[src/rtl/spi_slave.sv]
// spi_slave: SPI slave supporting all four modes, with a one-entry TX buffer and a byte-wide receive path
module spi_slave (
    input  logic       clk_i,
    input  logic       rst_ni,
    input  logic       cpol_i,
    input  logic       cpha_i,
    input  logic       sclk_i,
    input  logic       mosi_i,
    input  logic       ss_n_i,
    output logic       miso_o,
    output logic       miso_oe_o,
    input  logic [7:0] tx_data_i,
    input  logic       tx_load_i,
    output logic       tx_ready_o,
    output logic [7:0] rx_data_o,
    output logic       rx_valid_o,
    output logic       busy_o
);
    typedef enum logic {IDLE, ACTIVE} state_e;

    state_e     state_q;
    logic [2:0] sclk_q, mosi_q, ss_q, bit_q;
    logic [1:0] warm_q;
    logic [6:0] rx_sr_q;
    logic [7:0] tx_sr_q, tx_buf_q, rx_data_q;
    logic       cpol_q, cpha_q, first_q, reload_q, tx_full_q, rx_valid_q;
    logic       warm, active, sclk_rise, sclk_fall, ss_fall, ss_rise;
    logic       lead, trail, sample, shift, hold_first, start, reload, buf_load;
    logic [7:0] tx_fill;

    // Bits [1:0] form the synchronizer and bit [2] is the edge-detect delay.
    // Edges are masked until the whole chain holds real pin samples, so the
    // reset contents can never look like an SCLK or ss_n transition.
    always_ff @(posedge clk_i or negedge rst_ni) begin
        if (!rst_ni) begin
            sclk_q <= 3'b000;
            mosi_q <= 3'b000;
            ss_q   <= 3'b111;
            warm_q <= 2'd0;
        end else begin
            sclk_q <= {sclk_q[1:0], sclk_i};
            mosi_q <= {mosi_q[1:0], mosi_i};
            ss_q   <= {ss_q[1:0], ss_n_i};
            warm_q <= warm_q + {1'b0, ~&warm_q};
        end
    end

    assign warm       = &warm_q;
    assign active     = state_q == ACTIVE;
    assign sclk_rise  = warm & sclk_q[1] & ~sclk_q[2];
    assign sclk_fall  = warm & ~sclk_q[1] & sclk_q[2];
    assign ss_fall    = warm & ~ss_q[1] & ss_q[2];
    assign ss_rise    = warm & ss_q[1] & ~ss_q[2];
    assign lead       = cpol_q ? sclk_fall : sclk_rise;
    assign trail      = cpol_q ? sclk_rise : sclk_fall;
    assign sample     = cpha_q ? trail : lead;
    assign shift      = cpha_q ? lead : trail;
    assign hold_first = cpha_q & first_q;
    assign start      = ~active & ss_fall;
    assign reload     = active & ~ss_rise & shift & ~hold_first & reload_q;
    assign buf_load   = start | reload;
    assign tx_fill    = tx_full_q ? tx_buf_q : 8'h00;

    // Transfer FSM: select handling, receive shifting and transmit shifting.
    always_ff @(posedge clk_i or negedge rst_ni) begin
        if (!rst_ni) begin
            state_q    <= IDLE;
            cpol_q     <= 1'b0;
            cpha_q     <= 1'b0;
            bit_q      <= 3'd0;
            first_q    <= 1'b0;
            reload_q   <= 1'b0;
            rx_sr_q    <= 7'd0;
            tx_sr_q    <= 8'h00;
            rx_data_q  <= 8'h00;
            rx_valid_q <= 1'b0;
        end else begin
            rx_valid_q <= 1'b0;
            if (!active) begin
                if (ss_fall) begin
                    state_q  <= ACTIVE;
                    cpol_q   <= cpol_i;
                    cpha_q   <= cpha_i;
                    bit_q    <= 3'd0;
                    first_q  <= 1'b1;
                    reload_q <= 1'b0;
                    tx_sr_q  <= tx_fill;
                end
            end else if (ss_rise) begin
                state_q  <= IDLE;
                bit_q    <= 3'd0;
                first_q  <= 1'b0;
                reload_q <= 1'b0;
            end else if (sample) begin
                rx_sr_q <= {rx_sr_q[5:0], mosi_q[2]};
                bit_q   <= bit_q + 3'd1;
                if (bit_q == 3'd7) begin
                    rx_data_q  <= {rx_sr_q, mosi_q[2]};
                    rx_valid_q <= 1'b1;
                    reload_q   <= 1'b1;
                end
            end else if (shift) begin
                if (hold_first)
                    first_q <= 1'b0;
                else if (reload_q) begin
                    tx_sr_q  <= tx_fill;
                    reload_q <= 1'b0;
                end else
                    tx_sr_q <= {tx_sr_q[6:0], 1'b0};
            end
        end
    end

    // One-entry TX buffer; a host write in the same cycle as a drain refills it.
    always_ff @(posedge clk_i or negedge rst_ni) begin
        if (!rst_ni) begin
            tx_buf_q  <= 8'h00;
            tx_full_q <= 1'b0;
        end else if (tx_load_i && (!tx_full_q || buf_load)) begin
            tx_buf_q  <= tx_data_i;
            tx_full_q <= 1'b1;
        end else if (buf_load)
            tx_full_q <= 1'b0;
    end

    assign miso_o     = active & tx_sr_q[7];
    assign miso_oe_o  = active;
    assign busy_o     = active;
    assign tx_ready_o = ~tx_full_q;
    assign rx_data_o  = rx_data_q;
    assign rx_valid_o = rx_valid_q;
endmodule

[config.mk]
export PLATFORM = ihp-sg13g2
export DESIGN_NAME = spi_slave
export DESIGN_NICKNAME = d
export VERILOG_FILES = /design/src/rtl/spi_slave.sv
export SDC_FILE = /design/constraint.sdc
export NUM_CORES = 1
export LEC_CHECK = 0
export ABC_CLOCK_PERIOD_IN_PS = 2500
export BUFFER_PORTS_ARGS = -buffer_cell sg13g2_buf_2
export CORE_ASPECT_RATIO = 0.9
export CORE_MARGIN = 24
export CORE_UTILIZATION = 55
export CTS_BUF_LIST = sg13g2_buf_2 sg13g2_buf_4 sg13g2_buf_8
export CTS_CLUSTER_DIAMETER = 150
export DETAILED_ROUTE_END_ITERATION = 8
export PLACE_DENSITY = 0.89
export SYNTH_ARGS = -nofsm -noshare
export SYNTH_HDL_FRONTEND = slang
export SYNTH_SLANG_ARGS = --single-unit
[constraint.sdc]
create_clock -name clk_i -period 2.5 [get_ports clk_i]
set_clock_uncertainty 0.05 [all_clocks]
set_input_delay 0.25 -clock clk_i [delete_from_list [all_inputs] [get_ports clk_i]]
set_output_delay 0.25 -clock clk_i [all_outputs]
set_load 0.005 [all_outputs]
### Yosys cells after proc, flatten, opt, wreduce, memory -nomap -nowiden

Cells that the tools add are included.

| word-level totals | value |
|---|---|
| bits in registers | 52 |
| bits of input ports | 16 |
| output and inout port bits | 13 |
| word-level logic and storage cells | 106 |

| cells by class | value |
|---|---|
| add/subtract/negate cells | 2 |
| eq/ne operators | 12 |
| mux-type cells | 38 |
| bitwise operators | 24 |
| reduce and logical (&&, ||, !) cells | 14 |

Operators by type and width:

| operator | count |
|---|---|
| 8-bit 2-to-1 mux | 8 |
| 1-bit 2-to-1 mux | 26 |
| 1-bit bitwise AND | 15 |
| 3-bit 2-to-1 mux | 4 |
| 4-bit AND reduction | 3 |
| 3-bit by 1-bit inequality test with 1-bit output, second input constant | 3 |
| 1-bit NOT | 8 |
| 2-bit inequality test, second input constant | 3 |
| 2-bit AND reduction | 3 |
| 5-bit AND reduction | 1 |
| 4-bit by 1-bit inequality test with 1-bit output, second input constant | 1 |
| 4-bit by 3-bit inequality test with 1-bit output, second input constant | 1 |
| 4-bit inequality test, second input constant | 1 |
| 2-bit nonzero test | 2 |
| 3-bit by 1-bit adder with 3-bit output, second input constant | 1 |
| 3-bit == test, second input constant | 1 |
| 3-bit inequality test, second input constant | 1 |
| 3-bit AND reduction | 1 |
| 2-bit by 1-bit adder with 2-bit output | 1 |
| 1-bit logical NOT | 2 |
| 2-bit by 1-bit inequality test with 1-bit output, second input constant | 1 |
| 1-bit logical AND | 1 |
| 1-bit logical OR | 1 |
| 1-bit OR | 1 |

### Longest topological paths before layout

| logic depth | value |
|---|---|
| depth after elaboration | 12 |
| mapped depth | 7 |
| gate-level depth less buffers | 5 |

### Worst setup path before layout

OpenSTA, ideal clock, no wires.

| timing | value |
|---|---|
| path kind | register to register |
| start | reg cpha_q |
| end | reg rx_data_q[1] (netlist: rx_data_o[1]) |
| data arrival time | 1.151 ns |
| data required time | 2.328 ns |
| slack | 1.178 ns |
| cell stages (with the launch flop) | 6 |
| path buffers | 0 |
| clock period less this slack | 1.322 ns |
| cells stage by stage | dfrbpq_1 -> xor2_1 -> mux2_2 -> nand3_1 -> nor3_2 -> mux2_1 |

| on the way | value |
|---|---|
| longest elaborated chain between the ends | 2 |

RTL lines:

| what | line | text |
|---|---|---|
| from (decl) | 26 | `logic cpol_q, cpha_q, first_q, reload_q, tx_full_q, rx_valid_q;` |
| from (signal assigned) | 83 | `cpha_q <= cpha_i;` |
| 1-bit 2-to-1 mux | 56 | `assign sample = cpha_q ? trail : lead;` |
| 4-bit AND reduction (no line) | n/a |  |
| to (signal assigned) | 98 | `rx_data_q <= {rx_sr_q, mosi_q[2]};` |
| to (decl) | 25 | `logic [7:0] tx_sr_q, tx_buf_q, rx_data_q;` |

No other way between the ends.
A chain may end at the register's enable or synchronous reset.

### Worst setup path after layout

| timing | value |
|---|---|
| start | reg cpha_q |
| end | reg tx_sr_q[0] |

| on the way | value |
|---|---|
| longest elaborated chain between the ends | 3 |
| elaborated cells between the ends (all ways) | 7 |
| those cells by class | eq/ne (3); mux (2); bitwise (1); reduce/logical (1) |

RTL lines:

| what | line | text |
|---|---|---|
| 1-bit bitwise AND (tied with other cells) | 58 | `assign hold_first = cpha_q & first_q;` |
| 2-bit inequality test (no line) / 2-bit by 1-bit inequality test with 1-bit output (equally long branches) | n/a |  |
| 5-bit AND reduction (no line) (*) | n/a |  |
| to (signal assigned) | 87 | `tx_sr_q <= tx_fill;` |
| to (signal assigned) | 106 | `tx_sr_q <= tx_fill;` |
| to (signal assigned) | 109 | `tx_sr_q <= {tx_sr_q[6:0], 1'b0};` |
| to (decl) | 25 |  |

Mark *: on every way between the ends. The rest lies on a longest branch, timed or not.

==> summary.txt <==
Floorplanning
  • Die height: 128 um
  • Chip width: 137 um
  • Initial Util: 0.585
  • Tapcell Cnt: 0
  • Io pins: 29
  • Full die area: 17600 um^2
  • Core ar.: 6710 um^2
  • Row cnt: 20

Critical path
  • Arrival time worst endpoint: 1.52 ns
  • Crit Path Category: reg2reg
  • Critical Path Sink Type: register
  • CP required: 2.57 ns
  • Startpoint types: register
  • Worst Path Max Fanout: 8

Routing
  • WL/cell: 23.2 um
  • Drt initial violations: 108
  • First-pass iteration count of the detailed router: 4
  • Vias per std cell: 5.74
  • Vias: 1217
  • Detailed Route WL: 4930 um
  • Post-DRT Antenna Nets: 0
  • DRC errors left: 0

GRT
  • Largest net degree at the start of global routing: 9
  • First-pass GRT wire length: 7880 um
  • Initial antenna violation count: 0
  • Grt total ovfl: 0
  • Number of global-route vias before repair: 1300
  • Tot GR Track Use: 0.0419

Layout
  • Multi-input logic area: 1240 um^2
  • Nets: 226
  • Commonest non-fill, non-tap cells in the layout: 52 x dfrbpq_1, 33 x mux2_1, 28 x buf_2
  • Reg area: 2550 um^2
  • Commonest non-fill, non-tap cell in the layout: dfrbpq_1
  • Share of layout cells above drive strength 1: 0.193
  • Final Cell Area: 4340 um^2
  • Antenna cells: 0
  • Fill count: 313
  • Synth-to-layout area growth: 10.5%
  • Post-Layout Cell Count: 212

STA
  • Least-Margin Pin Slew: 0.465 ns
  • Worst slew margin relative to its limit: 0.815
  • Worst Slack Setup Final: 1.04 ns
  • Final setup vio count: 0
  • Hold_ws: 0.0556 ns
  • Total negative slack: 0 ns
  • Crit path time final: 1.46 ns
  • Final-report max-slew violation count: 0
  • Fin crit share: 0.583
  • Endpoints failing hold: 0
  • Max-fanout violation count: 0
  • F_max: 687 MHz
  • RSZ-0062 raised after global routing: no

Clock network
  • Post-CTS Setup Inserts: 0
  • CTS Buf Count: 9
  • Buffer depth of the longest clock path: 2
  • Clock transition at path regs: 0.05 ns
  • Root Driver: buf_4
  • Clock latency on the worst-skew pair: 0.23 ns
  • CTS Hold Bufs: 0
  • Post-CTS resize count: 0
  • Clock tree from TritonCTS: built
  • Htree depth: 3
  • Clock sink count: 52

Logic synthesis
  • Sequential-to-total area share from yosys stat: 0.649
  • Syn_area_per_cell: 23.4 um^2
  • Top_reg_cell synth: dfrbpq_1
  • Synth top area share: 0.649
  • Syn_nets: 184
  • Synth Instances: 168
  • Post-synthesis cell type count: 26
  • FF+latch count, synth: 52
  • Post-synthesis cell area: 3930 um^2
  • Synth top area cells: dfrbpq_1 65%, mux2_1 15%, nand3_1 2.1%
  • Leading area contributor after synthesis: dfrbpq_1
  • Syn. warnings: 1

Placement
  • Placed inst area: 4190 um^2
  • Dpl ws: 1.04 ns
  • Port bufs: 28
  • Routability-driven placement congestion ratio: 0.482
  • Dpl cells: 199
  • Hpwl dp: 3880 um

Pwr
  • Power density over cell area: 457 nW/um^2
  • Static Leak: 175 nW
  • Worst VDD drop: 0.00230 V

Run status
  • Status: complete, no violations

Job
  • Max-cap violations: 0

Worst hold path
  • Worst min-delay path class: in2reg
## final timing paths
check	start	endpoint	slack (ns)	depth (start not counted)
worst max-delay path	cpha_q	tx_sr_q[0]	1.04	5
worst min register to register	mosi_q[0]	mosi_q[1]	0.14	0
max in group asynchronous	rst_ni	rx_data_o[5]	1.54	4
min in group asynchronous	rst_ni	tx_sr_q[1]	0.19	1
worst max register to register	cpha_q	tx_sr_q[0]	1.04	5
worst min-delay path	mosi_i	mosi_q[0]	0.06	1
## state kept, by name, summed over array words and instances, names as in the netlist
name	cells
tx_buf_q	8
rx_valid_o	1
first_q	1
cpol_q	1
busy_o	1
sclk_q	3
ss_q	3
bit_q	3
mosi_q	3
rx_sr_q	7
rx_data_o	8
warm_q	2
tx_full_q	1
cpha_q	1
tx_sr_q	8
reload_q	1
## power by group
| part | total, mW | internal (mW) | switching, mW |
|---|---|---|---|
| clock | 0.304 | 0.137 | 0.166 |
| sequential | 1.42 | 1.35 | 0.0677 |
| combinational | 0.259 | 0.159 | 0.0998 |
| total | 1.99 | 1.65 | 0.334 |
## logic make-up after synthesis
kind of cell    Yosys count  share of synthesized area
compound gates           18                     0.0471
xor+xnor                  2                    0.00739
simple gates             40                     0.0938
mux                      36                      0.168
flops                    52                      0.649
buf+inv                  20                     0.0356
## cells in the mapped netlist (all sizes together), types with 2 or more instances
library cell / number
a21o: 4
a21oi: 3
and2: 4
and3: 2
buf: 8
dfrbpq: 52
inv: 12
mux2: 36
nand2: 7
nand2b: 3
nand3: 9
nor2: 4
nor2b: 3
nor3: 3
o21ai: 9
or2: 2
## metrics by stage
stage	util	power, mW
after floorplan	-	1.63
after global routing	0.646	2.07
final	0.646	1.99
after global placement	0.624	1.70
after CTS	0.646	2.00
after detailed placement	0.624	1.70
## metal layers
layer   vias up  wire [um]  track usage
Metal1      703          -            -
Metal2      499       2410       0.0943
Metal3       15       2460       0.0753
Metal4        0         61            0
Metal5        -          0            0
## cell type report
cell class,instances,area share
inverter,12,0.0151
timing repair buffer,39,0.0769
multi-input combinational,96,0.286
clock inverter,4,0.00502
clock buffer,9,0.0301
sequential,52,0.587
## worst max-delay path, cell delays in order (launching register included)
cell and delay, ns:
dfrbpq_1 0.22, xor2_1 0.16, mux2_2 0.16, nand3b_1 0.11, o21ai_1 0.40, mux2_1 0.25
(Power assumes the default switching activity.)
